==> config.mk <==
export PLATFORM = asap7
export DESIGN_NAME = kbd_event_fifo
export DESIGN_NICKNAME = d
export VERILOG_FILES = /design/src/rtl/kbd_event_fifo.sv
export SDC_FILE = /design/constraint.sdc
export NUM_CORES = 1
export LEC_CHECK = 0
export CORE_ASPECT_RATIO = 1.2
export CORE_MARGIN = 1.2
export CORE_UTILIZATION = 32
export CORNER = BC
export CTS_CLUSTER_DIAMETER = 10
export CTS_CLUSTER_SIZE = 12
export DETAILED_ROUTE_END_ITERATION = 10
export DONT_BUFFER_PORTS = 1
export SLEW_MARGIN = 10
export SYNTH_ARGS = -nofsm -noshare
export SYNTH_HDL_FRONTEND = slang
export SYNTH_SLANG_ARGS = --single-unit
==> constraint.sdc <==
# times in ps, capacitances in fF
create_clock -name clk -period 260 [get_ports clk]
set_input_delay 13 -clock clk [delete_from_list [all_inputs] [get_ports clk]]
set_output_delay 13 -clock clk [all_outputs]
set_load 2 [all_outputs]
==> src/rtl/kbd_event_fifo.sv <==
// Captures keyboard/mouse words from a ready/retrieved upstream handshake into a FWFT FIFO.
// A word is written the cycle after it is sampled; a full FIFO holds the word off upstream and flags overrun.
module kbd_event_fifo #(
  parameter int DEPTH = 8,
  parameter int AW    = 3
) (
  input  logic          clk,
  input  logic          reset,
  input  logic          kb_data_ready,
  input  logic          kb_is_mouse,
  input  logic [15:0]   kb_data,
  output logic          kb_data_retrieved,
  input  logic          mouse_enable,
  output logic          out_valid,
  output logic [15:0]   out_data,
  output logic          out_is_mouse,
  input  logic          out_ready,
  output logic [AW:0]   fifo_count,
  output logic          irq,
  output logic          overrun,
  input  logic          overrun_clr
);

  typedef enum logic [1:0] {IDLE, ACK, WAIT_LOW} state_t;

  localparam logic [AW:0]   CNT_ONE  = 1;
  localparam logic [AW:0]   CNT_FULL = DEPTH[AW:0];
  localparam logic [AW-1:0] PTR_ONE  = 1;

  state_t        state, state_nxt;
  logic [16:0]   mem [DEPTH];
  logic [AW-1:0] wr_ptr, rd_ptr;
  logic          full, take, push, pop, ovr_evt;

  // Full is judged on the pre-pop count, so a simultaneous pop never lets a held-off word in.
  assign full = (fifo_count == CNT_FULL);
  assign pop  = out_valid & out_ready;
  assign push = take & ~(kb_is_mouse & ~mouse_enable);

  always_comb begin
    state_nxt = state;
    take      = 1'b0;
    ovr_evt   = 1'b0;
    case (state)
      IDLE: begin
        if (kb_data_ready) begin
          if (full) begin
            ovr_evt = 1'b1;
          end else begin
            take      = 1'b1;
            state_nxt = ACK;
          end
        end
      end
      ACK:      state_nxt = WAIT_LOW;
      WAIT_LOW: if (!kb_data_ready) state_nxt = IDLE;
      default:  state_nxt = IDLE;
    endcase
  end

  always_ff @(posedge clk) begin
    if (reset) begin
      state             <= IDLE;
      wr_ptr            <= '0;
      rd_ptr            <= '0;
      fifo_count        <= '0;
      kb_data_retrieved <= 1'b0;
      overrun           <= 1'b0;
    end else begin
      state             <= state_nxt;
      kb_data_retrieved <= take;
      if (push) wr_ptr <= wr_ptr + PTR_ONE;
      if (pop)  rd_ptr <= rd_ptr + PTR_ONE;
      case ({push, pop})
        2'b10:   fifo_count <= fifo_count + CNT_ONE;
        2'b01:   fifo_count <= fifo_count - CNT_ONE;
        default: fifo_count <= fifo_count;
      endcase
      overrun <= ovr_evt | (overrun & ~overrun_clr);
    end
  end

  always_ff @(posedge clk) begin
    if (!reset && push) mem[wr_ptr] <= {kb_is_mouse, kb_data};
  end

  assign out_valid                = (fifo_count != '0);
  assign irq                      = out_valid;
  assign {out_is_mouse, out_data} = mem[rd_ptr];

endmodule

# Word-level counts from Yosys, hierarchy flattened
# Memory sizes are Yosys's and may differ from the RTL's. A register that Yosys moved wholly into a read port is not among the register bits.
# Cells that the tools add are included.
# Widths: inputs -> output; s select.
[op_classes]
addsub = 4
multipliers = 0
div = 0
magnitude_cmp = 0
eq_ne = 8
shift = 0
n_mux = 15
bitwise_logic = 8
reduce_logical = 6
[ops]
columns = ["operator", "count"]
rows = [
  ["$mux 1", 8],
  ["$pmux 4 s2", 1],
  ["$add 3x1->3 const B", 2],
  ["$mux 2", 3],
  ["$mux 3", 2],
  ["$ne 2x2->1 const B", 3],
  ["$pmux 2 s3", 1],
  ["$add 4x1->4 const B", 1],
  ["$and 1x1->1", 4],
  ["$eq 2x1->1 const B", 2],
  ["$eq 2x2->1 const B", 2],
  ["$eq 4x4->1 const B", 1],
  ["$reduce_bool 4->1", 1],
  ["$sub 4x1->4 const B", 1],
  ["$not 1->1", 3],
  ["$reduce_and 3->1", 1],
  ["$logic_not 2->1", 1],
  ["$reduce_bool 2->1", 1],
  ["$logic_and 1x1->1", 1],
  ["$logic_not 1->1", 1],
  ["$or 1x1->1", 1],
]
[totals]
regBits = 14
latch_bits = 0
ramBits = 136
romBits = 0
inputBits = 23
out_inout_bits = 25
word_cells = 48
memories = 1
[memory_table]
columns = ["name", "depth", "word_bits", "rd", "rd_ports_with_merged_regs", "wr", "line", "source"]
rows = [
  ["mem", 8, 17, 1, 1, 1, "31", "logic [16:0] mem [DEPTH];"],
]

# Depth between registers and ports, before layout
# Gate-level depths: netlist of the first run.
[logic_depth]
depth_word = 8
depth_mapped = 9
depth_no_buf = 8

# Worst setup path before layout of the first run
# No wires, ideal clock.
[synth_timing]
path_type = "flip-flop to flip-flop"
start = "reg fifo_count[1]"
end = "reg fifo_count[2]"
setup_time_ps = 15.1
arrival_time_ps = 199.6
required_time_ps = 244.9
path_slack_ps = 45.3
path_stages_with_launch = 10
n_path_buf = 1
synth_period_minus_slack_ps = 214.7
path_cell_list = "DFFHQNx1 AND3x2 BUFx6f AO221x2 AND2x2 FAx1 INVx1 OR3x1 AND4x1 AO21x1"
[synth_via]
elab_chain_len = 7
[synth_lines]
columns = ["item", "line", "source"]
rows = [
  ["start, declared", "18", "output logic [AW:0] fifo_count,"],
  ["start signal, assigned", "75", "2'b10: fifo_count <= fifo_count + CNT_ONE;"],
  ["start signal, assigned", "76", "2'b01: fifo_count <= fifo_count - CNT_ONE;"],
  ["start signal, assigned", "77", "default: fifo_count <= fifo_count;"],
  ["$eq 4x4->1", "36", "assign full = (fifo_count == CNT_FULL);"],
  ["$mux 1", "47", "if (full) begin"],
  ["$mux 1", "46", "if (kb_data_ready) begin"],
  ["$mux 1", "44", "case (state)"],
  ["$and 1x1->1", "38", "assign push = take & ~(kb_is_mouse & ~mouse_enable);"],
  ["$eq 2x1->1 or $eq 2x2->1 (tied branches)", "74", "case ({push, pop})"],
  ["$pmux 4 s2 or $reduce_bool 2->1 (tied branches)", "n/a", ""],
]
# Several ways; a longest one is shown, not always the timed one.
# A chain may end at the register's enable or synchronous reset.

==> impl_metrics.ini, run 1 <==
[timing]
fin_crit_ps = 248
tns_ps = 0
relSlewSlack_pct = 62.6
fin_crit_sh_pct = 95.5
fmax_ghz = 4.03
worstMarginPinSlew_ps = 120
setup_viol = 0
holdWs_ps = 3.13
drv_slew = 0
setup_slack_ps = 11.8
fin_skew_ps = 4.13
finalHoldViolations = 0
grt_setup_unrepaired = false

[synthesis]
yosysWarnings = 1
synth-seq-area-share_pct = 43.4
synthFlopType = DFFHQNx1
synthDistinctLibCells = 32
syn-instance-count = 800
ys_ff_latch = 153
synth.largest_area_cell = DFFHQNx1
ys_top_cells_by_area = DFFHQNx1, NAND2x1, OA21x2
synth_area_per_cell_um2 = 0.128
syn_nets = 824
synth.cell_area_um2 = 103
netlist.area_leader.share_pct = 43.4
async_flop_share_pct = 0

[floorplan]
start_util_pct = 32.4
num_rows = 72
pin_count = 48
fp.dieW_um = 18.8
fp.coreArea_um2 = 317
die_h_um = 22.0
dieArea_um2 = 413

[detailed_routing]
ant_nets = 0
wl_m3_um = 920
drc = 0
drt_iter0_markers = 111
routed_wl_mm = 2.01
m4_length_um = 154
via_count = 6835
wl_m2_um = 908
dr.pass1.iters = 4
via_per_inst = 6.47
wl_per_cell_um = 1.90

[worst_hold_path]
min_path_type = in -> reg

[placed_design]
dp.cells = 903
port_buffers = 0
dp_hpwl_mm = 1.21
place.gp.congestion = 0.503
dp_worst_setup_slack_ps = 39.3

[status]
status = completed

[global_routing]
grt_max_degree = 35
grt_pass1_wl_mm = 3.20
track_usage_pct = 6.08
overflow = 0
grt_pass1_vias = 6430

[cells_and_area]
seq_area_um2 = 44.6
final_cell_mix = DFFHQNx1, NAND2x1, BUFx2
drive_above_1_share_pct = 38.3
multi_input_area_um2 = 49.7
nFillCells = 1492
final_common_cell = DFFHQNx1
fin_nets = 923
syn_to_final_growth_pct = 16.2
final_cells = 1056
diodes = 0

[critical_path]
setup.worst_path.end_class = output port
path_max_fanout = 34
crit_type = reg -> out
cp_data_arrival_time_ps = 235
start_kind = flop
crit_required_ps = 247

[power]
seq_power_share_pct = 36.7
ir_drop_uv = 7830
intPower_mw = 2.37
power.switching_mw = 1.05
p_leak_nw = 80.3
pwr-share-comb_pct = 34.7
power.density_mw_per_mm2 = 28700
netSwitchingFraction_pct = 30.8
clkPwrFrac_pct = 28.6
power.total_mw = 3.42

[clocking]
htreeDepth = 4
clkLatencyLatePin_ps = 63
root_buffer = BUFx4
clk_pin_slew_ps = 13
clock_sinks = 153
cts_buffers = 17
post-cts-setup-buffers = 0
cts_buffer_depth = 2
cts_tree = done

[run]
drv_cap = 0
-- cell families after synthesis --
| logic type | Yosys count | share of synthesized area (%) |
|---|---|---|
| buffers and inverters | 129 | 8.12 |
| DFF | 153 | 43.4 |
| AOI/OAI and AO/OA | 251 | 24.9 |
| xor gates and xnor gates | 5 | 0.781 |
| adders and majority gates | 1 | 0.199 |
| and+or+nand+nor | 261 | 22.5 |
-- synth_stat cells, drive strengths merged (2+ instances only) --
library cell / n
DFFHQN: 153
NAND2: 124
AO21: 89
OA21: 87
NOR2: 72
INV: 69
BUF: 60
OA211: 52
OR3: 22
OAI21: 18
OR2: 18
AND2: 8
AND3: 5
AND4: 5
OR5: 4
XNOR2: 4
AO221: 2
AOI21: 2
-- cell type report --
class | count | area share [%]
multi-input combinational | 518 | 41.7
clock buffer | 22 | 4.14
inverter | 69 | 2.55
clock inverter | 10 | 1.44
tap | 144 | 3.52
sequential | 153 | 37.4
timing repair buffer | 140 | 9.27
-- power groups by stage --
stage | logic (mW) | registers (mW) | clock network, mW
after global placement | 1.11 | 1.29 | 0
after detailed placement | 1.11 | 1.29 | 0
after global routing | 1.26 | 1.26 | 1.02
after CTS | 1.20 | 1.26 | 0.989
after floorplan | 1.04 | 1.27 | 0
final | 1.19 | 1.26 | 0.978
-- sequential cells by signal, indices dropped and copies added, names as in the netlist, named ones only --
name / cells
fifo_count: 4
kb_data_retrieved: 1
mem: 136
overrun: 1
rd_ptr: 3
state: 2
wr_ptr: 3
-- critical path, cell delays in order (launching register included) --
cell and delay [ps]:
DFFHQNx2 51, BUFx5 35, NAND2x1 9, OA211x2 28, OR3x1 22, OA21x2 17
-- repair_timing --
item	CTS	global route
hold buffers	120	1
endpoints found under the hold margin	153	1
endpoints found under the setup margin	1	17
resized for setup	1	8
-- stage by stage --
stage / util, % / instance area (µm²)
2_1_floorplan: - / 103
3_3_place_gp: 32.7 / 104
3_5_place_dp: 32.7 / 104
4_1_cts: 37.6 / 119
5_1_grt: 37.7 / 119
6_report: 37.7 / 119
-- routing by layer --
layer	track usage, %	part of all wire (%)	up-vias
M1	-	-	2842
M2	14.9	45	3743
M3	11.2	46	220
M4	2.47	7.7	30
M5	1.22	1.1	0
M6	0	0	0
M7	0	0	-
-- final timing paths --
path                        to  slack (ps)     startpoint  cells past startpoint
setup / recovery  out_data[10]          12           flop                      5
setup reg to reg     mem[7][6]          27  fifo_count[3]                      6
hold reg to reg     mem[1][15]          45     mem[1][15]                      2
hold / removal      mem[5][16]           3    kb_is_mouse                      4
No activity file was read; power rests on OpenSTA's default activity.
==> run 2, diff against run 1 <==
CORE_MARGIN = 1   (was 1.2)
==> run 2 against run 1 <==
  * Worst setup slack got worse by 2.2 ps
  * Cell area is 0.33% lower
  * Total power fell by 0.87%
  * Combinational power hardly changed
  * Clock-buffer cell count fell by 1
  * Core utilization is 0.12 points lower
  * First-iteration DRC count rose by 23%
  * Sequential share of layout area rose by 0.11 points
  * Hold slack about the same
  * Die area decreased by 3.9%
  * Critical path depth unchanged
  * Flip-flop and latch count did not move
  * Largest power group unchanged
==> impl_metrics.ini, run 2 (synthesis results as in run 1) <==
[cells_and_area]
top_register = mem
syn_to_final_growth_pct = 15.8
final_cell_mix = DFFHQNx1, NAND2x1, BUFx2
drive_above_1_share_pct = 38.2
final_common_cell = DFFHQNx1
seq_area_um2 = 44.6
nFillCells = 1536
fin_nets = 924
final_cells = 1057
multi_input_area_um2 = 49.7
diodes = 0
largest_reg_flops = 136
top_regs = mem (136), fifo_count (4)

[global_routing]
grt_pass1_wl_mm = 3.10
overflow = 0
grt_max_degree = 35
track_usage_pct = 6.11
grt_pass1_vias = 6253

[timing]
grt_setup_unrepaired = true
relSlewSlack_pct = 62.7
drv_slew = 0
fmax_ghz = 3.99
finalHoldViolations = 0
fin_crit_ps = 250
setup_viol = 0
worstMarginPinSlew_ps = 119
fin_crit_sh_pct = 96.3
holdWs_ps = 3.10
fin_skew_ps = 4.67

[detailed_routing]
ant_nets = 0
wl_per_cell_um = 1.86
drt_iter0_markers = 136
via_per_inst = 6.43
dr.pass1.iters = 3
drc = 0
routed_wl_mm = 1.97
via_count = 6794

[worst_hold_path]
worstHoldStart = overrun_clr
min_to = overrun
worstHoldPathCells = 6
min_path_type = in -> reg

[power]
p_leak_nw = 80.1
power.density_mw_per_mm2 = 28500
power.total_mw = 3.39
ir_drop_uv = 9670

[floorplan]
dieArea_um2 = 397
pin_count = 48
num_rows = 72
die_h_um = 21.6
start_util_pct = 32.4
fp.coreArea_um2 = 317
fp.dieW_um = 18.4

[critical_path]
r2r_start = fifo_count[1]
path_max_fanout = 33
reg2reg_depth = 7
crit_type = reg -> out
start_kind = flop
crit_required_ps = 247
r2r_setup_slack_ps = 32
timing.rr.end = mem[4][9]
cp_data_arrival_time_ps = 237
setup.worst_path.end_class = output port

[clocking]
post-cts-setup-buffers = 0
htreeDepth = 4
cts_buffer_depth = 2
clock_sinks = 153
clkLatencyLatePin_ps = 64
cts_buffers = 17
clk_pin_slew_ps = 14
root_buffer = BUFx4
cts_tree = done

[placed_design]
dp.cells = 903
dp_hpwl_mm = 1.18
port_buffers = 0
place.gp.congestion = 0.521

[status]
status = completed

[run]
drv_cap = 0
## run 2: layout make-up
type / count / share of cell area, %
repair buffers: 141 / 9.29
inverters: 69 / 2.56
clock inverters: 11 / 1.34
clock buffers: 21 / 3.96
flip-flops and latches: 153 / 37.5
multi-input cells: 518 / 41.8
well taps: 144 / 3.53
## run 2: how the worst max path moves through the flow
stage                  startpoint       endpoint
global placement    fifo_count[1]  fifo_count[2]
global route                 flop    out_data[6]
detailed placement  fifo_count[1]  fifo_count[2]
finish                       flop    out_data[6]
floorplan           fifo_count[1]  fifo_count[2]
CTS                          flop    out_data[4]
## run 2: repair_timing
item / in CTS / in global routing
resized for setup: 0 / 7
hold endpoints to repair: 153 / 1
setup endpoints to repair: 0 / 17
hold buffers: 121 / 1
## run 2: layer usage
metal  up-vias  wire length [µm]  part of all wire, %  GRT usage (%)
M1        2845                 -                    -              -
M2        3693               854                   43           14.0
M3         234               928                   47           11.9
M4          22               165                  8.4           2.64
M5           0                18                 0.92           1.21
M6           0                 0                    0              0
M7           -                 0                    0              0
## run 2: critical path, cell delays in order (launching register included)
cell and delay [ps]:
DFFHQNx2 54, BUFx4f 32, NAND2x1 9, OA211x2 28, OR3x1 21, OA21x2 17
## run 2: metrics by stage
| step | TNS, ps | instance area [µm²] | utilization (%) | worst slack [ps] |
|---|---|---|---|---|
| detailed placement | 0 | 104 | 32.7 | 40.0 |
| global placement | 0 | 104 | 32.7 | 41.3 |
| CTS | 0 | 119 | 37.5 | 1.50 |
| floorplan | 0 | 103 | - | 45.3 |
| finish | 0 | 119 | 37.5 | 9.61 |
| global route | -0.197 | 119 | 37.5 | -0.197 |
## run 2: power by group
group | total (mW) | internal (mW) | switching [mW]
clock | 0.956 | 0.552 | 0.404
combinational | 1.18 | 0.658 | 0.524
sequential | 1.26 | 1.14 | 0.120
